Note: the PDK is modified. The flow below ran on IHP SG13G2 with a modified .lib file, in which the cells' delays, pin capacitances and power were randomly rescaled. The results are therefore not those of the original IHP SG13G2. The other PDK files (.lef, .gds, wire RC) are unchanged.

<file path="config.mk">
export PLATFORM = ihp-sg13g2
export DESIGN_NAME = muldiv_unit
export DESIGN_NICKNAME = d
export VERILOG_FILES = /design/src/rtl/muldiv_unit.sv
export SDC_FILE = /design/constraint.sdc
export NUM_CORES = 1
export LEC_CHECK = 0
export ABC_CLOCK_PERIOD_IN_PS = 3450
export BUFFER_PORTS_ARGS = -buffer_cell sg13g2_buf_2
export CORE_MARGIN = 25
export CORE_UTILIZATION = 40
export CTS_CLUSTER_DIAMETER = 30
export CTS_CLUSTER_SIZE = 5
export DETAILED_ROUTE_END_ITERATION = 8
export HOLD_SLACK_MARGIN = 0.06
export LIB_FILES = /design/modified/sg13g2_stdcell_typ_1p20V_25C.lib
export SETUP_SLACK_MARGIN = 0.4
export SYNTH_ARGS = -nofsm -noshare
export SYNTH_HDL_FRONTEND = slang
export SYNTH_SLANG_ARGS = --single-unit
export TNS_END_PERCENT = 100
</file>
<file path="constraint.sdc">
create_clock -name clk_i -period 3.45 [get_ports clk_i]
set_input_delay 0.5175 -clock clk_i [delete_from_list [all_inputs] [get_ports clk_i]]
set_output_delay 0.5175 -clock clk_i [all_outputs]
set_load 0.02 [all_outputs]
</file>
<file path="src/rtl/muldiv_unit.sv">
// Iterative RV32M multiply/divide unit.
// Latches operands on start, runs 32 shift-add or restoring-divide steps,
// then applies sign correction and special-case overrides in one finish cycle.
module muldiv_unit #(
   parameter int WIDTH = 32
) (
   input  logic             clk_i,
   input  logic             reset_i,
   input  logic             start_i,
   input  logic [2:0]       funct3_i,
   input  logic [WIDTH-1:0] rs1_i,
   input  logic [WIDTH-1:0] rs2_i,
   output logic             busy_o,
   output logic             done_o,
   output logic [WIDTH-1:0] result_o
);

   typedef enum logic [1:0] {IDLE, CALC, FINISH} state_t;

   state_t             state_q;
   logic [2:0]         op_q;
   logic               neg_q;      // product / quotient is negative
   logic               sa_q;       // dividend sign, used for the remainder
   logic [4:0]         cnt_q;
   logic [WIDTH-1:0]   den_q;      // multiplicand (mul) or divisor (div)
   logic [2*WIDTH-1:0] acc_q;      // {hi, lo}: lo holds multiplier / dividend-quotient
   logic [WIDTH-1:0]   rem_q;
   logic               spec_q;
   logic [WIDTH-1:0]   spec_val_q;
   logic               busy_q, done_q;
   logic [WIDTH-1:0]   result_q;

   // operand decode at latch time
   logic             is_div, a_signed, b_signed, sa, sb, div0, ovf;
   logic [WIDTH-1:0] mag_a, mag_b, spec_val;

   // Decode signedness, magnitudes and division special cases from the raw inputs.
   always_comb begin
      is_div   = funct3_i[2];
      a_signed = is_div ? ~funct3_i[0] : (funct3_i[1:0] != 2'b11);
      b_signed = is_div ? ~funct3_i[0] : ~funct3_i[1];
      sa       = a_signed & rs1_i[WIDTH-1];
      sb       = b_signed & rs2_i[WIDTH-1];
      mag_a    = sa ? -rs1_i : rs1_i;
      mag_b    = sb ? -rs2_i : rs2_i;
      div0     = is_div && (rs2_i == '0);
      ovf      = is_div && !funct3_i[0] && (rs1_i == {1'b1, {(WIDTH-1){1'b0}}}) && (rs2_i == '1);
      // overflow DIV returns the dividend itself (most negative value)
      spec_val = div0 ? (funct3_i[1] ? rs1_i : '1) : (funct3_i[1] ? '0 : rs1_i);
   end

   // one iteration step for either datapath
   logic [WIDTH:0]     mul_sum, div_shl, div_diff;
   logic               qbit;
   logic [2*WIDTH-1:0] acc_d;
   logic [WIDTH-1:0]   rem_d;

   // Next accumulator / remainder for the current iteration.
   always_comb begin
      mul_sum  = {1'b0, acc_q[2*WIDTH-1:WIDTH]} + (acc_q[0] ? {1'b0, den_q} : '0);
      div_shl  = {rem_q, acc_q[WIDTH-1]};
      div_diff = div_shl - {1'b0, den_q};
      qbit     = (div_shl >= {1'b0, den_q});
      if (op_q[2]) begin
         acc_d = {acc_q[2*WIDTH-1:WIDTH], acc_q[WIDTH-2:0], qbit};
         rem_d = qbit ? div_diff[WIDTH-1:0] : div_shl[WIDTH-1:0];
      end else begin
         acc_d = {mul_sum, acc_q[WIDTH-1:1]};
         rem_d = rem_q;
      end
   end

   // sign-corrected result selection
   logic [2*WIDTH-1:0] prod;
   logic [WIDTH-1:0]   quo, rmd, result_d;

   // Apply sign rules and pick the architectural result for op_q.
   always_comb begin
      prod = neg_q ? -acc_q : acc_q;
      quo  = neg_q ? -acc_q[WIDTH-1:0] : acc_q[WIDTH-1:0];
      rmd  = sa_q ? -rem_q : rem_q;
      case (op_q)
         3'b000:                 result_d = prod[WIDTH-1:0];
         3'b001, 3'b010, 3'b011: result_d = prod[2*WIDTH-1:WIDTH];
         3'b100, 3'b101:         result_d = quo;
         default:                result_d = rmd;
      endcase
      if (spec_q) result_d = spec_val_q;
   end

   // Control FSM with registered busy/done/result; reset wins over everything.
   always_ff @(posedge clk_i) begin
      if (reset_i) begin
         state_q    <= IDLE;
         op_q       <= '0;
         neg_q      <= 1'b0;
         sa_q       <= 1'b0;
         cnt_q      <= '0;
         den_q      <= '0;
         acc_q      <= '0;
         rem_q      <= '0;
         spec_q     <= 1'b0;
         spec_val_q <= '0;
         busy_q     <= 1'b0;
         done_q     <= 1'b0;
         result_q   <= '0;
      end else begin
         done_q <= 1'b0;
         case (state_q)
            IDLE: if (start_i) begin
               op_q       <= funct3_i;
               neg_q      <= sa ^ sb;
               sa_q       <= sa;
               cnt_q      <= '0;
               den_q      <= is_div ? mag_b : mag_a;
               acc_q      <= {{WIDTH{1'b0}}, is_div ? mag_a : mag_b};
               rem_q      <= '0;
               spec_q     <= div0 | ovf;
               spec_val_q <= spec_val;
               busy_q     <= 1'b1;
               state_q    <= CALC;
            end
            CALC: begin
               acc_q <= acc_d;
               rem_q <= rem_d;
               cnt_q <= cnt_q + 5'd1;
               if (cnt_q == 5'd31) state_q <= FINISH;
            end
            FINISH: begin
               result_q <= result_d;
               done_q   <= 1'b1;
               busy_q   <= 1'b0;
               state_q  <= IDLE;
            end
            default: state_q <= IDLE;
         endcase
      end
   end

   assign busy_o   = busy_q;
   assign done_o   = done_q;
   assign result_o = result_q;

endmodule

</file>
<file path="ihp-sg13g2_excerpts/config.mk">
# Some lines of ihp-sg13g2/config.mk
# The design's config.mk overrides what is set with ?=.
export DONT_USE_CELLS += \
sg13g2_lgcp_1 \
sg13g2_sighold \
sg13g2_slgcp_1 \
sg13g2_dfrbp_2
export CORE_MARGIN ?= 17.5
export PLACE_DENSITY ?= 0.65
export MIN_ROUTING_LAYER    ?= Metal2
export MAX_ROUTING_LAYER    ?= Metal5
</file>
<file path="ihp-sg13g2_excerpts/tech.lef">
# Some lines of ihp-sg13g2/lef/sg13g2_tech.lef
LAYER Metal1
  TYPE ROUTING ;
  DIRECTION HORIZONTAL ;
  PITCH 0.42 ;
  WIDTH 0.16 ;
END Metal1
LAYER Metal2
  TYPE ROUTING ;
  DIRECTION VERTICAL ;
  PITCH 0.48 ;
  WIDTH 0.20 ;
END Metal2
LAYER Metal3
  TYPE ROUTING ;
  DIRECTION HORIZONTAL ;
  PITCH 0.42 ;
  WIDTH 0.20 ;
END Metal3
LAYER Metal4
  TYPE ROUTING ;
  DIRECTION VERTICAL ;
  PITCH 0.48 ;
  WIDTH 0.20 ;
END Metal4
LAYER Metal5
  TYPE ROUTING ;
  DIRECTION HORIZONTAL ;
  PITCH 0.42 ;
  WIDTH 0.20 ;
END Metal5
# Some lines of ihp-sg13g2/lef/sg13g2_stdcell.lef
SITE CoreSite
  CLASS CORE ;
  SIZE 0.48 BY 3.78 ;
END CoreSite
</file>
<file path="ihp-sg13g2_excerpts/setRC.tcl">
# Some lines of ihp-sg13g2/setRC.tcl
# Resistance in kohm and capacitance in pF, per um of wire. Final timing uses extracted values instead.
set_layer_rc -layer Metal2 -resistance 2.53519E-03 -capacitance 1.69121E-04
set_layer_rc -layer Metal3 -resistance 1.54329E-03 -capacitance 1.82832E-04
set_layer_rc -layer Metal4 -resistance 6.31424E-04 -capacitance 1.66454E-04
set_layer_rc -layer Metal5 -resistance 6.84051E-04 -capacitance 8.57431E-05
set_wire_rc -signal -resistance 2.07259E-03 -capacitance 1.73072E-04
set_wire_rc -clock -resistance 2.48603E-03 -capacitance 1.44812E-04
</file>
<file path="ihp-sg13g2_excerpts/modified/cells.lib">
/* modified .lib (not the original values) */
/* An excerpt, not the whole library; the values are the modified ones that the flow read. It holds,
   for a selection of cell families, the type with the most instances after synthesis (run 1). Some
   cells of the worst setup path after synthesis (run 1) are included. Delay tables are given for
   some arcs of that path, cut to the rows and columns near its slews and loads. Of an arc's
   conditions, only those that set its delay on the path are kept. The other tables are samples, cut
   to their first index points. Other cells, attributes and tables are omitted. */
/* /design/modified/sg13g2_stdcell_typ_1p20V_25C.lib (modified) */
library (sg13g2_stdcell_typ_1p20V_25C) {
  delay_model : table_lookup;
  capacitive_load_unit (1,pf);
  leakage_power_unit : "1pW";
  time_unit : "1ns";
  voltage_unit : "1V";
  nom_voltage : 1.2;
  power_lut_template (POWER_7x7ds1) {
    variable_1 : input_transition_time;
    variable_2 : total_output_net_capacitance;
  }
  lu_table_template (TIMING_DELAY_7x7ds1) {
    variable_1 : input_net_transition;
    variable_2 : total_output_net_capacitance;
  }
  power_lut_template (passive_POWER_7x1ds1) {
    variable_1 : input_transition_time;
  }
  cell (sg13g2_a21oi_1) {
    area : 9.072;
    cell_leakage_power : 153.399;
    pin (Y) {
      direction : "output";
      function : "!((A1*A2)+B1)";
    }
    pin (A1) {
      direction : "input";
      capacitance : 0.00328517;
    }
    pin (A2) {
      direction : "input";
      capacitance : 0.00332394;
    }
    pin (B1) {
      direction : "input";
      capacitance : 0.00313734;
    }
  }
  cell (sg13g2_a221oi_1) {
    area : 14.5152;
    pin (Y) {
      direction : "output";
      function : "!((A1*A2)+(B1*B2)+C1)";
      timing () {
        related_pin : "B1";
        timing_sense : negative_unate;
        timing_type : combinational;
        when : "(A1 * !A2 * B2 * !C1)";
        cell_rise (TIMING_DELAY_7x7ds1) {
          index_1 ("0.0186, 0.0966");
          index_2 ("0.001, 0.0234");
          values ( \
            "0.0906638, 0.28142", \
            "0.116, 0.309652" \
          );
        }
      }
    }
    pin (A1) {
      direction : "input";
      capacitance : 0.00323354;
    }
    pin (A2) {
      direction : "input";
      capacitance : 0.00327269;
    }
    pin (B1) {
      direction : "input";
      capacitance : 0.00318774;
    }
    pin (B2) {
      direction : "input";
      capacitance : 0.00329244;
    }
    pin (C1) {
      direction : "input";
      capacitance : 0.00311293;
    }
  }
  cell (sg13g2_and2_1) {
    area : 9.072;
    cell_leakage_power : 331.64;
    pin (X) {
      direction : "output";
      function : "(A*B)";
    }
    pin (A) {
      direction : "input";
      capacitance : 0.00312735;
    }
    pin (B) {
      direction : "input";
      capacitance : 0.00311943;
    }
  }
  cell (sg13g2_and4_1) {
    area : 14.5152;
    pin (X) {
      direction : "output";
      function : "(A*B*C*D)";
      timing () {
        related_pin : "C";
        timing_sense : positive_unate;
        timing_type : combinational;
        cell_rise (TIMING_DELAY_7x7ds1) {
          index_1 ("0.0966, 0.174, 0.3294, 0.6408");
          index_2 ("0.001, 0.0234, 0.039");
          values ( \
            "0.121349, 0.183142, 0.216767", \
            "0.137315, 0.199958, 0.233673", \
            "0.162453, 0.227432, 0.261409", \
            "0.199946, 0.268997, 0.303498" \
          );
        }
      }
    }
    pin (A) {
      direction : "input";
      capacitance : 0.00291482;
    }
    pin (B) {
      direction : "input";
      capacitance : 0.00306982;
    }
    pin (C) {
      direction : "input";
      capacitance : 0.00306416;
    }
    pin (D) {
      direction : "input";
      capacitance : 0.00307395;
    }
  }
  cell (sg13g2_buf_1) {
    area : 7.2576;
    cell_leakage_power : 260.348;
    pin (X) {
      direction : "output";
      function : "A";
      timing () {
        related_pin : "A";
        timing_sense : positive_unate;
        timing_type : combinational;
        cell_fall (TIMING_DELAY_7x7ds1) {
          index_1 ("0.0186, 0.0966");
          index_2 ("0.001, 0.0234, 0.039, 0.0648");
          values ( \
            "0.0458475, 0.0938652, 0.124213, 0.174146", \
            "0.0743687, 0.123658, 0.154064, 0.204037" \
          );
        }
      }
    }
    pin (A) {
      direction : "input";
      capacitance : 0.00296504;
    }
  }
  cell (sg13g2_dfrbpq_1) {
    area : 48.9888;
    cell_leakage_power : 730.038;
    pin (Q) {
      direction : "output";
      function : "IQ";
      timing () {
        related_pin : "CLK";
        timing_sense : non_unate;
        timing_type : rising_edge;
        cell_rise (TIMING_DELAY_7x7ds1) {
          index_1 ("0.0186, 0.0966, 0.174");
          index_2 ("0.001, 0.0234, 0.039");
          values ( \
            "0.118797, 0.168383, 0.201303", \
            "0.147351, 0.197374, 0.230382", \
            "0.16686, 0.21679, 0.24979" \
          );
        }
      }
    }
    pin (CLK) {
      direction : "input";
      capacitance : 0.00285277;
      internal_power () {
        rise_power (passive_POWER_7x1ds1) {
          index_1 ("0.0186, 0.0966");
          values ( \
            "0.0114887, 0.0110869" \
          );
        }
      }
    }
    pin (D) {
      direction : "input";
      capacitance : 0.00146221;
    }
    pin (RESET_B) {
      direction : "input";
      capacitance : 0.00523926;
    }
    ff (IQ,IQN) {
      clear : "RESET_B'";
      clocked_on : "CLK";
      next_state : "D";
    }
  }
  cell (sg13g2_inv_1) {
    area : 5.4432;
    cell_leakage_power : 87.5744;
    pin (Y) {
      direction : "output";
      function : "!(A)";
      timing () {
        related_pin : "A";
        timing_sense : negative_unate;
        timing_type : combinational;
        cell_rise (TIMING_DELAY_7x7ds1) {
          index_1 ("0.0186, 0.0966");
          index_2 ("0.001, 0.0234");
          values ( \
            "0.0234438, 0.0967825", \
            "0.0454101, 0.145212" \
          );
        }
      }
    }
    pin (A) {
      direction : "input";
      capacitance : 0.00355564;
    }
  }
  cell (sg13g2_mux2_1) {
    area : 18.144;
    cell_leakage_power : 566.58;
    pin (X) {
      direction : "output";
      function : "(!S*A0)+(S*A1)";
      timing () {
        related_pin : "A0";
        timing_sense : positive_unate;
        timing_type : combinational;
        cell_rise (TIMING_DELAY_7x7ds1) {
          index_1 ("0.0186, 0.0966");
          index_2 ("0.001, 0.0234");
          values ( \
            "0.0863164, 0.163473", \
            "0.125117, 0.202637" \
          );
        }
      }
    }
    pin (A0) {
      direction : "input";
      capacitance : 0.00350349;
    }
    pin (A1) {
      direction : "input";
      capacitance : 0.00363461;
    }
    pin (S) {
      direction : "input";
      capacitance : 0.00636339;
    }
  }
  cell (sg13g2_nand2_1) {
    area : 7.2576;
    cell_leakage_power : 143.805;
    pin (Y) {
      direction : "output";
      function : "!(A*B)";
    }
    pin (A) {
      direction : "input";
      capacitance : 0.00352083;
    }
    pin (B) {
      direction : "input";
      capacitance : 0.00363331;
    }
  }
  cell (sg13g2_nand4_1) {
    area : 10.8864;
    pin (Y) {
      direction : "output";
      function : "!(A*B*C*D)";
      timing () {
        related_pin : "B";
        timing_sense : negative_unate;
        timing_type : combinational;
        cell_fall (TIMING_DELAY_7x7ds1) {
          index_1 ("0.0186, 0.0966");
          index_2 ("0.001, 0.0234, 0.039");
          values ( \
            "0.0726477, 0.254182, 0.378963", \
            "0.0990466, 0.28685, 0.412242" \
          );
        }
      }
    }
    pin (A) {
      direction : "input";
      capacitance : 0.00350266;
    }
    pin (B) {
      direction : "input";
      capacitance : 0.00367261;
    }
    pin (C) {
      direction : "input";
      capacitance : 0.00369547;
    }
    pin (D) {
      direction : "input";
      capacitance : 0.00365919;
    }
  }
  cell (sg13g2_nor2_1) {
    area : 7.2576;
    cell_leakage_power : 189.066;
    pin (Y) {
      direction : "output";
      function : "!(A+B)";
    }
    pin (A) {
      direction : "input";
      capacitance : 0.00331434;
    }
    pin (B) {
      direction : "input";
      capacitance : 0.00318178;
    }
  }
  cell (sg13g2_nor4_1) {
    area : 10.8864;
    pin (Y) {
      direction : "output";
      function : "!(A+B+C+D)";
      timing () {
        related_pin : "B";
        timing_sense : negative_unate;
        timing_type : combinational;
        cell_rise (TIMING_DELAY_7x7ds1) {
          index_1 ("0.0186, 0.0966, 0.174");
          index_2 ("0.001, 0.0234, 0.039");
          values ( \
            "0.133168, 0.453379, 0.67327", \
            "0.163242, 0.484928, 0.705538", \
            "0.183354, 0.510133, 0.731204" \
          );
        }
      }
    }
    pin (A) {
      direction : "input";
      capacitance : 0.00325556;
    }
    pin (B) {
      direction : "input";
      capacitance : 0.00327327;
    }
    pin (C) {
      direction : "input";
      capacitance : 0.00323984;
    }
    pin (D) {
      direction : "input";
      capacitance : 0.00308752;
    }
  }
  cell (sg13g2_o21ai_1) {
    area : 9.072;
    cell_leakage_power : 267.21;
    pin (Y) {
      direction : "output";
      function : "!((A1+A2)*B1)";
      timing () {
        related_pin : "B1";
        timing_sense : negative_unate;
        timing_type : combinational;
        when : "(!A1 * A2)";
        cell_fall (TIMING_DELAY_7x7ds1) {
          index_1 ("0.0186, 0.0966");
          index_2 ("0.001, 0.0234");
          values ( \
            "0.0332804, 0.136709", \
            "0.0559374, 0.179746" \
          );
        }
      }
      internal_power () {
        related_pin : "B1";
        rise_power (POWER_7x7ds1) {
          index_1 ("0.0186, 0.0966, 0.174");
          index_2 ("0.001, 0.0234, 0.039");
          values ( \
            "0.00308979, 0.00402677, 0.00401286", \
            "0.00280998, 0.00359615, 0.00366724", \
            "0.0030805, 0.00333223, 0.003581" \
          );
        }
      }
    }
    pin (A1) {
      direction : "input";
      capacitance : 0.00418072;
    }
    pin (A2) {
      direction : "input";
      capacitance : 0.00414234;
    }
    pin (B1) {
      direction : "input";
      capacitance : 0.00397994;
    }
  }
  cell (sg13g2_or2_1) {
    area : 9.072;
    cell_leakage_power : 218.3;
    pin (X) {
      direction : "output";
      function : "(A+B)";
      timing () {
        related_pin : "B";
        timing_sense : positive_unate;
        timing_type : combinational;
        cell_fall (TIMING_DELAY_7x7ds1) {
          index_1 ("0.0966, 0.174, 0.3294");
          index_2 ("0.001, 0.0234");
          values ( \
            "0.0920221, 0.143224", \
            "0.109703, 0.162087", \
            "0.135495, 0.190234" \
          );
        }
      }
    }
    pin (A) {
      direction : "input";
      capacitance : 0.00271563;
    }
    pin (B) {
      direction : "input";
      capacitance : 0.00252683;
    }
  }
  cell (sg13g2_tiehi) {
    area : 7.2576;
    cell_leakage_power : 105.68;
    pin (L_HI) {
      direction : "output";
      function : "1";
    }
  }
  cell (sg13g2_xnor2_1) {
    area : 14.5152;
    cell_leakage_power : 268.778;
    pin (Y) {
      direction : "output";
      function : "!(A^B)";
      timing () {
        related_pin : "A";
        timing_sense : non_unate;
        timing_type : combinational;
        cell_rise (TIMING_DELAY_7x7ds1) {
          index_1 ("0.0186, 0.0966");
          index_2 ("0.001, 0.0234, 0.039");
          values ( \
            "0.0658193, 0.225562, 0.33438", \
            "0.0991447, 0.264485, 0.373744" \
          );
        }
      }
      internal_power () {
        related_pin : "B";
        rise_power (POWER_7x7ds1) {
          index_1 ("0.0186, 0.0966");
          index_2 ("0.001, 0.0234, 0.039");
          values ( \
            "0.00843194, 0.0083969, 0.0082056", \
            "0.00807452, 0.00824163, 0.00820102" \
          );
        }
      }
    }
    pin (A) {
      direction : "input";
      capacitance : 0.00539692;
    }
    pin (B) {
      direction : "input";
      capacitance : 0.00488478;
    }
  }
}
</file>
The following results are with the modified .lib, not the original.
After elaboration in Yosys (flattened, before gate mapping). Index checks and enable logic that the tools add are counted.

Flip-flop bits (word level): 207. Input bits: 70. Output and inout bits: 34. Word-level logic and storage cells: 92.

Add/sub/neg operators: 8. $lt $le $gt $ge: 1. Eq/ne operators: 15. Muxes and demuxes: 30. Bitwise gates (word level): 6. Reductions and logical operators: 18.

Operators by type and width (number): 32-bit two-way mux (14); 64-bit two-way mux (3); 32-bit negation (4); 64-bit one-hot mux with 2 select lines (1); 32-bit one-hot mux with 3 select lines (1); 32-bit equality test (second input constant) (2); 64-bit negation (1); 32-bit one-hot mux with 2 select lines (1); 32-bit by 32-bit adder with 33-bit output (1); 33-bit by 32-bit >= comparator with 1-bit output (1); 32-bit zero test (1); 32-bit subtractor (1); 2-bit != test (second input constant) (5); 5-bit one-hot mux with 2 select lines (1); 2-bit AND reduction (4); 3-bit by 2-bit equality test with 1-bit output (second input constant) (2); 3-bit equality test (second input constant) (2); 3-bit AND reduction (2); 5-bit by 1-bit adder with 5-bit output (second input constant) (1); 5-bit equality test (second input constant) (1); 5-bit two-way mux (1); 1-bit logical AND (4); 1-bit two-way mux (4); 2-bit two-way mux (2); 15 further kinds (18).

Longest topological paths before layout. Gate-level depths: netlist (run 1).

Depth after elaboration: 7. Mapped depth: 20. Depth with buffers taken out: 14.

Worst setup path before layout (run 1). Ideal clock, no wire load.

Path type: input -> register. Start point: in rs2_i[0]. End point: reg spec_val_q[25]. Library setup time: 0.104 ns. Data arrival time: 2.873 ns. Required time: 3.346 ns. Setup slack: 0.473 ns. Stages on the path: 19. Path buffers: 6. Cell sequence: buf_1 > nor4_1 > and4_1 > buf_1 > and4_1 > nand4_1 > or2_1 > buf_1 > nor3_1 > nor2b_1 > buf_1 > nand3b_1 > nor3_1 > nor2b_1 > and2_1 > buf_2 > buf_2 > o21ai_1 > a221oi_1.

Word-level cells in the longest chain between the ends: 3.

Ends and longest elaborated chain: start: declaration (line 12) `input logic [WIDTH-1:0] rs2_i,`; 32-bit zero test (line 46) `div0 = is_div && (rs2_i == '0);`; 1-bit logical AND (line 46); 32-bit two-way mux (line 49) `spec_val = div0 ? (funct3_i[1] ? rs1_i : '1) : (funct3_i[1] ? '0 : rs1_i);`; end signal: assignment (line 119) `spec_val_q <= spec_val;`; end: declaration (line 29) `logic [WIDTH-1:0] spec_val_q;`.

Every way passes these cells. A chain may end at the register's enable or synchronous reset.

Worst setup path after layout (run 1).
Start point: reg den_q[0]. End point: reg rem_q[29].

Word-level cells in the longest chain between the ends: 4. Elaborated cells on any way between the ends: 5. Classes of those cells: add/sub: 1; order compare: 1; mux: 3.

Ends and longest elaborated chain: start: declaration (line 25) `logic [WIDTH-1:0] den_q;`; start signal: assignment (line 115) `den_q <= is_div ? mag_b : mag_a;`; 32-bit subtractor / 33-bit by 32-bit >= comparator with 1-bit output (equally long branches) (line 62, 63); 32-bit two-way mux (*) (line 66) `rem_d = qbit ? div_diff[WIDTH-1:0] : div_shl[WIDTH-1:0];`; 32-bit two-way mux (*) (line 64) `if (op_q[2]) begin`; 32-bit one-hot mux with 2 select lines (*) (line 109) `case (state_q)`; end signal: assignment (line 125) `rem_q <= rem_d;`; end: declaration (line 27) `logic [WIDTH-1:0] rem_q;`.

Every way passes the cells marked *; elsewhere a longest branch is shown, timed or not. The select of a mux whose other input is x is not followed.

Use of the excerpt's cells after synthesis (run 1).
Instances and area: buf_1 (number 300, area 2177.3 sq um); o21ai_1 (number 288, area 2612.7 sq um); nand2_1 (number 284, area 2061.2 sq um); nor2_1 (number 278, area 2017.6 sq um); dfrbpq_1 (number 207, area 10140.7 sq um); a21oi_1 (number 206, area 1868.8 sq um); xnor2_1 (number 193, area 2801.4 sq um); inv_1 (number 130, area 707.6 sq um); a221oi_1 (number 89, area 1291.9 sq um); mux2_1 (number 66, area 1197.5 sq um); or2_1 (number 43, area 390.1 sq um); and2_1 (number 35, area 317.5 sq um); nand4_1 (number 28, area 304.8 sq um); nor4_1 (number 26, area 283.0 sq um); and4_1 (number 7, area 101.6 sq um); tiehi (number 1, area 7.3 sq um); other types (16) (number 428, area 4785.8 sq um); total (number 2609, area 33066.9 sq um).

Worst setup path after synthesis (run 1), arc by arc. Ideal clock, no wire load.

Path type: input -> register. Arrival at the input port: 0.5175 ns.

Arc by arc: buf_1 (arc A -> X, edge in and out fall -> fall, slew at the input 0.0000 ns, fanout 7, load capacitance 0.0245 pF, cell delay 0.0889 ns); nor4_1 (arc B -> Y, edge in and out fall -> rise, slew at the input 0.0722 ns, fanout 3, load capacitance 0.0096 pF, cell delay 0.2770 ns); and4_1 (arc C -> X, edge in and out rise -> rise, slew at the input 0.2650 ns, fanout 1, load capacitance 0.0030 pF, cell delay 0.1578 ns); buf_1 (arc A -> X, edge in and out rise -> rise, slew at the input 0.0314 ns, fanout 4, load capacitance 0.0140 pF, cell delay 0.0811 ns); and4_1 (arc B -> X, edge in and out rise -> rise, slew at the input 0.0579 ns, fanout 3, load capacitance 0.0103 pF, cell delay 0.1309 ns); nand4_1 (arc B -> Y, edge in and out rise -> fall, slew at the input 0.0494 ns, fanout 2, load capacitance 0.0059 pF, cell delay 0.1236 ns); or2_1 (arc B -> X, edge in and out fall -> fall, slew at the input 0.1083 ns, fanout 1, load capacitance 0.0029 pF, cell delay 0.0991 ns); buf_1 (arc A -> X, edge in and out fall -> fall, slew at the input 0.0232 ns, fanout 4, load capacitance 0.0139 pF, cell delay 0.0753 ns); nor3_1 (arc B -> Y, edge in and out fall -> rise, slew at the input 0.0454 ns, fanout 2, load capacitance 0.0058 pF, cell delay 0.1473 ns); nor2b_1 (arc B_N -> Y, edge in and out rise -> rise, slew at the input 0.1357 ns, fanout 1, load capacitance 0.0030 pF, cell delay 0.1537 ns); buf_1 (arc A -> X, edge in and out rise -> rise, slew at the input 0.0543 ns, fanout 5, load capacitance 0.0174 pF, cell delay 0.0984 ns); nand3b_1 (arc B -> Y, edge in and out rise -> fall, slew at the input 0.0699 ns, fanout 3, load capacitance 0.0105 pF, cell delay 0.1351 ns); nor3_1 (arc C -> Y, edge in and out fall -> rise, slew at the input 0.1176 ns, fanout 2, load capacitance 0.0058 pF, cell delay 0.1549 ns); nor2b_1 (arc B_N -> Y, edge in and out rise -> rise, slew at the input 0.1491 ns, fanout 2, load capacitance 0.0059 pF, cell delay 0.1786 ns); and2_1 (arc A -> X, edge in and out rise -> rise, slew at the input 0.0822 ns, fanout 1, load capacitance 0.0035 pF, cell delay 0.0742 ns); buf_2 (arc A -> X, edge in and out rise -> rise, slew at the input 0.0224 ns, fanout 8, load capacitance 0.0292 pF, cell delay 0.0880 ns); buf_2 (arc A -> X, edge in and out rise -> rise, slew at the input 0.0609 ns, fanout 10, load capacitance 0.0409 pF, cell delay 0.1201 ns); o21ai_1 (arc B1 -> Y, edge in and out rise -> fall, slew at the input 0.0810 ns, fanout 1, load capacitance 0.0032 pF, cell delay 0.0631 ns); a221oi_1 (arc B1 -> Y, edge in and out fall -> rise, slew at the input 0.0597 ns, fanout 1, load capacitance 0.0014 pF, cell delay 0.1079 ns).

Data arrival time: 2.8726 ns. Required time: 3.3459 ns. Setup slack: 0.4733 ns.

The following results are with the modified .lib, not the original.
==> flow_metrics.py, run 1 <==
metrics = {
    "outcome": {
        "outcome": "finished with violations",
        "violations": "max-fanout violations",
    },
    "clock_network": {
        "clock_path_buffers": 3,
        "hold_buffers": 0,
        "worstSkewPairLatency_ps": 300,
        "cts_sinks": 207,
        "clk_pin_slew_ps": 20,
        "h-tree-depth": 4,
        "cts_buffers": 83,
        "root_buffer": "buf_16",
        "cts_tree": "done",
    },
    "routing": {
        "viasPerCell": 6.40,
        "wl_metal4_um": 6390,
        "wl_metal2_um": 41600,
        "drc_errors": 0,
        "first_pass_iters": 5,
        "drt-total-wl_um": 87100,
        "post_drt_wl_per_cell_um": 28.9,
        "detail-route-antenna-nets": 0,
        "drt_iter0_drc": 1546,
        "vias": 19270,
        "wl_metal3_um": 39000,
    },
    "placement": {
        "dpl.hpwl_um": 69800,
        "place_ws_ps": 151,
        "dpl_cell_area_um2": 34900,
        "dp_cells": 2846,
        "portBuffers": 103,
        "gp_congestion": 0.531,
    },
    "worst_setup_path": {
        "crit_required_ps": 3650,
        "r2r_setup_slack_ps": 510,
        "cp.arrival_ps": 3140,
        "r2r_start": "den_q[0]",
        "end_kind": "register",
        "critPathLaunchType": "register",
        "reg2regPathDepth": 18,
        "crit_type": "reg -> reg",
        "timing.rr.end": "rem_q[29]",
        "cp_max_fo": 8,
    },
    "cells_and_area": {
        "layout-drive-gt1-share": 0.0887,
        "n_antenna_cell": 0,
        "area_delta_synth_final_pct": 20.8,
        "fin_cells": 3011,
        "nNetsFinal": 3026,
        "utilization": 0.491,
        "design_area_um2": 40000,
    },
    "timing": {
        "drv_slew": 0,
        "fin_tns_setup_ps": 0,
        "skew_ps": 8.29,
        "period_minus_slack_ps": 2940,
        "clock.fmax_mhz": 340,
        "setup_viol": 0,
        "drv_fanout": 1,
        "slew_headroom": 0.652,
        "rsz0062_at_grt": "no",
        "tightestPinTransition_ps": 872,
        "finalHoldViolCount": 0,
        "setup_slack_ps": 506,
        "final.period_utilization": 0.853,
        "hold_slack_ps": 243,
    },
    "grt": {
        "first_global_vias": 18487,
        "grt_max_degree": 17,
        "antenna_found_initial": 0,
        "grt_pass1_wl_um": 130000,
        "grt_use_total": 0.0986,
        "overflow": 0,
    },
    "synthesis": {
        "synth.distinct_cells": 32,
        "syn_inst": 2609,
        "synth_area_leaders": "dfrbpq_1, xnor2_1, o21ai_1",
        "syn_area_um2": 33100,
        "yosysSeqAreaShare": 0.307,
        "ys_ff_latch": 207,
        "synth.top_cells.by_count": "buf_1, o21ai_1, nand2_1",
        "yosysMostFrequentCell": "buf_1",
        "yosys.area.top_type_share": 0.307,
        "yosysWarnings": 1,
        "synth.avg_cell_area_um2": 12.7,
        "yosysTopAreaCell": "dfrbpq_1",
        "synth_flop_cell": "dfrbpq_1",
    },
    "floorplan": {
        "fp.dieH_um": 338,
        "n_tap_cell": 0,
        "dieArea_um2": 114000,
        "start_util": 0.406,
        "core_area_um2": 81400,
        "die_w_um": 338,
        "row_count": 75,
        "ioPinCount": 104,
    },
    "power_and_ir_drop": {
        "power_density_nw_per_um2": 341,
        "fin_total_pwr_mw": 13.6,
        "ir_drop_mv": 8.11,
        "p_leak_nw": 5180,
    },
    "job": {
        "max_cap_viol_count": 0,
    },
    "min_path": {
        "hp-start": "result_o[21]",
        "hold_end": "result_o[21]",
        "hold_path_depth": 2,
        "hold_path.class": "reg -> reg",
    },
}
==> cells in the final DEF (no fill, tap or decap), drive strengths merged, types with 33 or more instances in the layout <==
cell type / Yosys / final
xor2: 69 / 69
or2: 43 / 43
nand2b: 38 / 38
xnor2: 193 / 193
nand3: 60 / 60
nand2: 284 / 284
inv: 130 / 153
o21ai: 288 / 288
and2: 35 / 35
nor3: 68 / 68
a221oi: 89 / 89
buf: 313 / 486
mux2: 66 / 66
tiehi: 1 / 207
a21oi: 206 / 206
a22oi: 63 / 63
nor2b: 37 / 37
nor2: 278 / 278
nor4: 33 / 33
dfrbpq: 207 / 207
==> cell type report <==
type	instances	area (um^2)
Clock buffer	117	4550
Timing Repair Buffer	369	2920
Clock inverter	23	167
Tie cell	207	1500
Multi-Input combinational cell	1958	20000
Fill cell	4828	41400
Sequential cell	207	10100
Inverter	130	709
==> flip-flops by register name, indices dropped and copies added, names as in the netlist, 2 cells and up <==
signal,flops
state_q,2
spec_val_q,32
cnt_q,5
rem_q,32
acc_q,64
den_q,32
result_o,32
op_q,3
==> cells by family (layout without fill, tap and decap cells) <==
| kind of cell | after synthesis | in the layout | synth area share |
|---|---|---|---|
| AOI/OAI and AO/OA | 674 | 674 | 0.206 |
| DFF | 207 | 207 | 0.307 |
| muxes | 66 | 66 | 0.0362 |
| other | 1 | 207 | 0.000219 |
| xor gates and xnor gates | 262 | 262 | 0.115 |
| and+or+nand+nor | 956 | 956 | 0.244 |
| buffers and inverters | 443 | 639 | 0.0919 |
==> layer usage <==
layer   up-vias  track usage  share of wire
Metal5        -            0        0.00088
Metal4       13      0.00734          0.073
Metal3      868        0.158           0.45
Metal2     8869        0.237           0.48
Metal1     9520            -              -
==> worst max-delay path by stage <==
stage | start | to | slack [ps] | cells past startpoint
after floorplan | rs2_i[0] | spec_val_q[25] | 470 | 19
after global placement | den_q[0] | rem_q[27] | 280 | 15
after detailed placement | rs2_i[0] | spec_val_q[9] | 150 | 16
after CTS | acc_q[32] | acc_q[57] | 410 | 14
after global routing | den_q[2] | rem_q[6] | 380 | 19
final | den_q[0] | rem_q[29] | 510 | 18
==> critical path: stages (launching register included) <==
cell and delay, ps:
dfrbpq_1 190, nor2b_2 250, o21ai_1 200, a221oi_1 270
or3_1 160, o21ai_1 80, buf_2 100, a221oi_1 160
buf_2 120, o21ai_1 120, a221oi_1 150, buf_2 120
nor4_2 60, nor3_1 140, a21o_2 200, buf_1 180
nor2_1 100, xnor2_1 130, o21ai_1 110
==> power breakdown <==
part           total, mW  switching (mW)  internal, mW
Clock               8.49            1.58          6.90
Sequential          3.66           0.117          3.55
Combinational       1.46           0.859         0.603
==> timing repair <==
action / CTS / global route
pin swaps: 3 / 20
setup buffers: 3 / 22
setup endpoints to repair: 35 / 78
gates resized for setup: 3 / 15
Note: power is estimated with default switching activity, not from simulation.
==> inputs of run 2 (changes only) <==
--- a/config.mk
+++ b/config.mk
@@ -5,8 +5,10 @@
 export SDC_FILE = /design/constraint.sdc
 export NUM_CORES = 1
 export LEC_CHECK = 0
-export ABC_CLOCK_PERIOD_IN_PS = 3450
+export ABC_CLOCK_PERIOD_IN_PS = 3400
 export BUFFER_PORTS_ARGS = -buffer_cell sg13g2_buf_2
+export CELL_PAD_IN_SITES_DETAIL_PLACEMENT = 0
+export CELL_PAD_IN_SITES_GLOBAL_PLACEMENT = 1
 export CORE_MARGIN = 25
 export CORE_UTILIZATION = 40
 export CTS_CLUSTER_DIAMETER = 30
@@ -14,7 +16,9 @@
 export DETAILED_ROUTE_END_ITERATION = 8
 export HOLD_SLACK_MARGIN = 0.06
 export LIB_FILES = /design/modified/sg13g2_stdcell_typ_1p20V_25C.lib
+export PLACE_DENSITY_LB_ADDON = 0.1
 export SETUP_SLACK_MARGIN = 0.4
+export SLEW_MARGIN = 20
 export SYNTH_ARGS = -nofsm -noshare
 export SYNTH_HDL_FRONTEND = slang
 export SYNTH_SLANG_ARGS = --single-unit
==> constraint.sdc (replaced) <==
create_clock -name clk_i -period 3.4 [get_ports clk_i]
set_input_delay 0.51 -clock clk_i [delete_from_list [all_inputs] [get_ports clk_i]]
set_output_delay 0.51 -clock clk_i [all_outputs]
set_load 0.02 [all_outputs]
The following results are with the modified .lib, not the original.
==> flow_metrics.py, run 2 (same netlist as run 1, synthesis figures left out) <==
metrics = {
    "outcome": {
        "outcome": "finished with violations",
        "violations": "max-fanout violations",
    },
    "cells_and_area": {
        "n_antenna_cell": 0,
        "nNetsFinal": 3067,
        "final_cell_mix": "buf_1, o21ai_1, nand2_1",
        "fill_cells": 4938,
        "area_delta_synth_final_pct": 21.8,
        "final_common_cell": "buf_1",
        "top_register": "acc_q",
        "largest_reg_flops": 64,
        "layout-drive-gt1-share": 0.0903,
        "utilization": 0.495,
    },
    "worst_setup_path": {
        "max_stage_delay_ps": 230,
        "crit_family": "compound AO/OA/AOI/OAI gates",
        "cp.arrival_ps": 3130,
        "timing.critical_path.mode_cell": "buf_2",
        "end_kind": "register",
        "critPathLaunchType": "register",
        "cp_slowest_cell": "a21o_2",
        "crit_required_ps": 3600,
        "crit_buf_inv": 6,
        "worstSetupPathDepth": 20,
        "reg2regPathDepth": 20,
        "crit_chain": "buf_2 -> nor2b_1 -> o21ai_1 -> a221oi_1 -> buf_2 -> or3_1 -> o21ai_1 -> buf_2 -> a221oi_1 -> buf_2 -> o21ai_1 -> a221oi_1 -> buf_2 -> nor4_2 -> nor3_2 -> a21o_2 -> buf_2 -> nor2_1 -> xnor2_1 -> o21ai_1",
        "crit_type": "reg -> reg",
        "cp_max_fo": 8,
    },
    "routing": {
        "drc_errors": 0,
        "viasPerCell": 6.14,
        "vias": 18704,
        "drt_iter0_drc": 1041,
        "first_pass_iters": 5,
        "drt-total-wl_um": 91500,
        "detail-route-antenna-nets": 0,
        "post_drt_wl_per_cell_um": 30.1,
    },
    "grt": {
        "antenna_found_initial": 0,
        "metal4_usage": 0.00206,
        "overflow": 0,
        "grt_util_metal3": 0.183,
        "grt_pass1_wl_um": 136000,
        "grtUsagemetal2": 0.241,
        "grt_most_used_layer": "Metal2",
        "grt_max_degree": 17,
        "grt_use_total": 0.105,
        "first_global_vias": 18662,
    },
    "timing": {
        "final.period_utilization": 0.863,
        "drv_slew": 0,
        "setup_viol": 0,
        "period_minus_slack_ps": 2940,
        "drv_fanout": 1,
        "finalHoldViolCount": 0,
        "clock.fmax_mhz": 341,
        "rsz0062_at_grt": "yes",
        "tightestPinTransition_ps": 858,
        "hold_slack_ps": 245,
        "skew_ps": 7.10,
        "slew_headroom": 0.658,
    },
    "floorplan": {
        "dieArea_um2": 114000,
        "row_count": 75,
        "die_w_um": 338,
        "ioPinCount": 104,
        "start_util": 0.406,
        "fp.dieH_um": 338,
        "n_tap_cell": 0,
        "core_area_um2": 81400,
    },
    "power_and_ir_drop": {
        "power_density_nw_per_um2": 346,
        "p_leak_nw": 5110,
        "ir_drop_mv": 16.5,
    },
    "clock_network": {
        "clk_pin_slew_ps": 20,
        "cts_buffers": 96,
        "cts_tree": "done",
        "root_buffer": "buf_16",
        "cts_sinks": 207,
        "worstSkewPairLatency_ps": 310,
        "h-tree-depth": 4,
        "clock_path_buffers": 3,
        "hold_buffers": 0,
    },
    "placement": {
        "dpl.hpwl_um": 74300,
        "gp_congestion": 0.508,
        "portBuffers": 103,
    },
    "min_path": {
        "hold_path_depth": 2,
        "hold_path.class": "reg -> reg",
    },
    "job": {
        "max_cap_viol_count": 0,
    },
}
## run 2: changes by cell type in the layout (fill, tap and decap cells not counted), moves of 2 or more
cell and change:
dfrbpq_1 -2, buf_4 +3, buf_1 +32, inv_2 -7, nor4_2 +3, dfrbpq_2 +2
buf_2 +6, nor4_1 -3
## run 2: final timing paths
| kind | startpoint | endpoint | slack (ps) |
|---|---|---|---|
| setup / recovery | den_q[2] | rem_q[29] | 460 |
| hold / removal | den_q[29] | den_q[29] | 250 |
| setup reg to reg | den_q[2] | rem_q[29] | 460 |
| hold reg to reg | den_q[29] | den_q[29] | 250 |
## run 2: area by class of cell
type                    count  area (um^2)  area share
clock inverters            16          116     0.00288
tie cells                 207         1500      0.0373
flip-flops and latches    207        10100       0.252
repair buffers            397         3140      0.0780
inverters                 130          709      0.0176
clock buffers             129         4630       0.115
multi-input cells        1958        20000       0.497
## run 2: per-stage QoR
stage               std cells  TNS, ps  area (um^2)  setup slack [ps]  power (mW)
finish                   3044        0        40300               465        13.9
global route             3044        0        40300               332        14.3
CTS                      3014        0        39900               404        13.9
detailed placement       2864    -1.16        35100             -1.16        5.22
global placement         2864        0        35100              64.2        5.20
floorplan                2815        0        34600               431        4.77
## run 2: per-layer routing
layer   wire length, um  share of wire
Metal5               28        0.00031
Metal4             3010          0.033
Metal3            44200           0.48
Metal2            44300           0.48
## run 2: power by group
| part | switching (mW) | internal [mW] |
|---|---|---|
| Sequential | 0.115 | 3.60 |
| Combinational | 0.903 | 0.630 |
| Clock | 1.61 | 7.05 |
## run 2: repair_timing
| action | 4_1_cts | 5_1_grt |
|---|---|---|
| resized for setup | 4 | 29 |
| hold endpoints to repair | 0 | 0 |
| endpoints found under the setup margin | 36 | 94 |
| setup buffers | 5 | 30 |
| pin swaps | 6 | 34 |
## run 2: worst register-to-register path, stage by stage, from the launching register on
cell	delay, ps
dfrbpq_1	130
buf_2	110
nor2b_1	110
o21ai_1	200
a221oi_1	150
buf_2	110
or3_1	160
o21ai_1	130
buf_2	130
a221oi_1	100
buf_2	100
o21ai_1	150
a221oi_1	100
buf_2	100
nor4_2	220
nor3_2	110
a21o_2	230
buf_2	150
nor2_1	120
xnor2_1	110
o21ai_1	110
==> inputs of run 3 (changes only) <==
--- a/config.mk
+++ b/config.mk
@@ -5,6 +5,7 @@
 export SDC_FILE = /design/constraint.sdc
 export NUM_CORES = 1
 export LEC_CHECK = 0
+export ABC_AREA = 1
 export ABC_CLOCK_PERIOD_IN_PS = 3400
 export BUFFER_PORTS_ARGS = -buffer_cell sg13g2_buf_2
 export CELL_PAD_IN_SITES_DETAIL_PLACEMENT = 0
@@ -18,7 +19,7 @@
 export LIB_FILES = /design/modified/sg13g2_stdcell_typ_1p20V_25C.lib
 export PLACE_DENSITY_LB_ADDON = 0.1
 export SETUP_SLACK_MARGIN = 0.4
-export SLEW_MARGIN = 20
+export SLEW_MARGIN = 5
 export SYNTH_ARGS = -nofsm -noshare
 export SYNTH_HDL_FRONTEND = slang
 export SYNTH_SLANG_ARGS = --single-unit
The following results are with the modified .lib, not the original.
==> flow_metrics.py, run 3 <==
metrics = {
    "worst_setup_path": {
        "max_stage_delay_ps": 140,
        "crit_family": "buffers and inverters",
        "cp_max_fo": 2,
        "crit_buf_inv": 52,
        "crit_type": "in -> reg",
        "timing.critical_path.mode_cell": "buf_1",
        "cp_slowest_cell": "xor2_1",
        "critPathLaunchType": "input pin",
        "end_kind": "register",
        "cp.arrival_ps": 4440,
        "crit_required_ps": 3610,
    },
    "clock_network": {
        "cts_sinks": 207,
        "h-tree-depth": 4,
        "root_buffer": "buf_16",
        "cts_tree": "done",
        "cts_buffers": 93,
        "clock_path_buffers": 3,
        "worstSkewPairLatency_ps": 310,
        "clk_pin_slew_ps": 20,
    },
    "routing": {
        "wl_metal3_um": 43000,
        "drc_errors": 0,
        "vias": 19739,
        "post_drt_wl_per_cell_um": 25.8,
        "first_pass_iters": 4,
        "drt_iter0_drc": 1156,
        "wl_metal4_um": 4540,
        "viasPerCell": 5.66,
        "drt-total-wl_um": 90000,
        "wl_metal2_um": 42500,
        "detail-route-antenna-nets": 0,
    },
    "synthesis": {
        "synth.avg_cell_area_um2": 12.1,
        "synth.top_cells.by_count": "nand2_1, a21oi_1, inv_1",
        "yosysSeqAreaShare": 0.327,
        "yosys.area.top_type_share": 0.327,
        "synth.distinct_cells": 40,
        "synth_area_leaders": "dfrbpq_1, a21oi_1, nand2_1",
        "yosysWarnings": 1,
        "yosysTopAreaCell": "dfrbpq_1",
        "yosysMostFrequentCell": "nand2_1",
        "syn_inst": 2558,
        "syn_area_um2": 31000,
        "ys_ff_latch": 207,
        "synth_flop_cell": "dfrbpq_1",
    },
    "floorplan": {
        "core_area_um2": 76600,
        "dieArea_um2": 108000,
        "fp.dieH_um": 328,
        "row_count": 73,
        "start_util": 0.405,
        "ioPinCount": 104,
        "n_tap_cell": 0,
        "die_w_um": 328,
    },
    "placement": {
        "dpl_cell_area_um2": 34800,
        "gp_congestion": 0.515,
        "dpl.hpwl_um": 69300,
        "portBuffers": 103,
        "dp_cells": 3099,
    },
    "cells_and_area": {
        "design_area_um2": 42700,
        "layout-drive-gt1-share": 0.179,
        "fin_cells": 3489,
        "n_antenna_cell": 0,
        "final_common_cell": "buf_1",
        "final_cell_mix": "buf_1, nand2_1, a21oi_1",
        "nNetsFinal": 3511,
        "area_delta_synth_final_pct": 37.9,
        "largest_reg_flops": 64,
        "top_register": "acc_q",
    },
    "timing": {
        "tightestPinTransition_ps": 763,
        "setup_viol": 110,
        "drv_slew": 0,
        "skew_ps": 10.3,
        "clock.fmax_mhz": 236,
        "rsz0062_at_grt": "yes",
        "finalHoldViolCount": 0,
        "final.period_utilization": 1.25,
        "period_minus_slack_ps": 4240,
        "slew_headroom": 0.696,
        "drv_fanout": 1,
        "setup_slack_ps": -837,
    },
    "job": {
        "max_cap_viol_count": 0,
    },
    "outcome": {
        "violations": "max-fanout violations, negative setup slack",
        "outcome": "finished with violations",
    },
    "grt": {
        "grt_max_degree": 17,
        "antenna_found_initial": 0,
        "grt_use_total": 0.106,
        "grt_pass1_wl_um": 132000,
        "first_global_vias": 19202,
        "overflow": 0,
    },
    "min_path": {
        "hold_path.class": "reg -> reg",
    },
    "power_and_ir_drop": {
        "ir_drop_mv": 10.3,
        "p_leak_nw": 4390,
        "power_density_nw_per_um2": 325,
    },
}
-- run 3: cell families after synthesis --
group,count (synthesis),synth area share
AO/OA/AOI/OAI,752,0.235
AND/OR/NAND/NOR,985,0.269
flip-flops,207,0.327
other,1,0.000234
XOR/XNOR,92,0.0431
multiplexers,1,0.000586
buffers and inverters,520,0.125
-- run 3: power by group --
part           internal [mW]  switching, mW
clock                   7.05           1.61
combinational          0.738          0.844
sequential              3.57         0.0817
-- run 3: area by class of cell --
type                       count  area [um^2]
timing repair buffer         772         6650
sequential                   207        10200
clock buffer                 128         4620
clock inverter                15          109
tie                          207         1500
inverter                     330         1960
fill                        4502        33800
multi-input combinational   1830        17700
-- run 3: final timing paths --
path | slack (ps) | startpoint | cells past startpoint | end
worst min-delay path | 250 | result_o[23] | 2 | result_o[23]
worst max-delay path | -840 | rs2_i[2] | 59 | acc_q[4]
worst min register to register | 250 | result_o[23] | 2 | result_o[23]
worst max register to register | -720 | rem_q[0] | 57 | result_o[5]
-- run 3: routing by layer --
| metal | up-vias | track usage | part of all wire |
|---|---|---|---|
| Metal2 | 8777 | 0.237 | 0.47 |
| Metal3 | 651 | 0.187 | 0.48 |
| Metal4 | 4 | 0.00209 | 0.050 |
| Metal1 | 10307 | - | - |
| Metal5 | - | 0 | 0.00013 |
-- run 3: worst register-to-register path: cells and delay by family (launching register included) --
kind	cells	stage delay [ps]
flops	1	140
compound gates	3	220
buf+inv	48	2840
simple gates	6	820
-- run 3: stage by stage --
step	power, mW	hold slack (ps)	TNS (ps)	worst slack, ps	util
3_5_place_dp	5.04	243	-32740	-662	0.455
2_1_floorplan	4.61	230	-18670	-418	-
6_report	13.9	247	-39880	-837	0.558
5_1_grt	14.2	263	-74390	-1070	0.558
4_1_cts	13.8	249	-12370	-433	0.538
3_3_place_gp	5.03	241	-29890	-608	0.455
-- run 3: what timing repair did --
action	CTS	global route
setup endpoints to repair	126	134
hold buffers	0	0
resized for setup	80	216
pin swaps	68	109
setup buffers	154	93
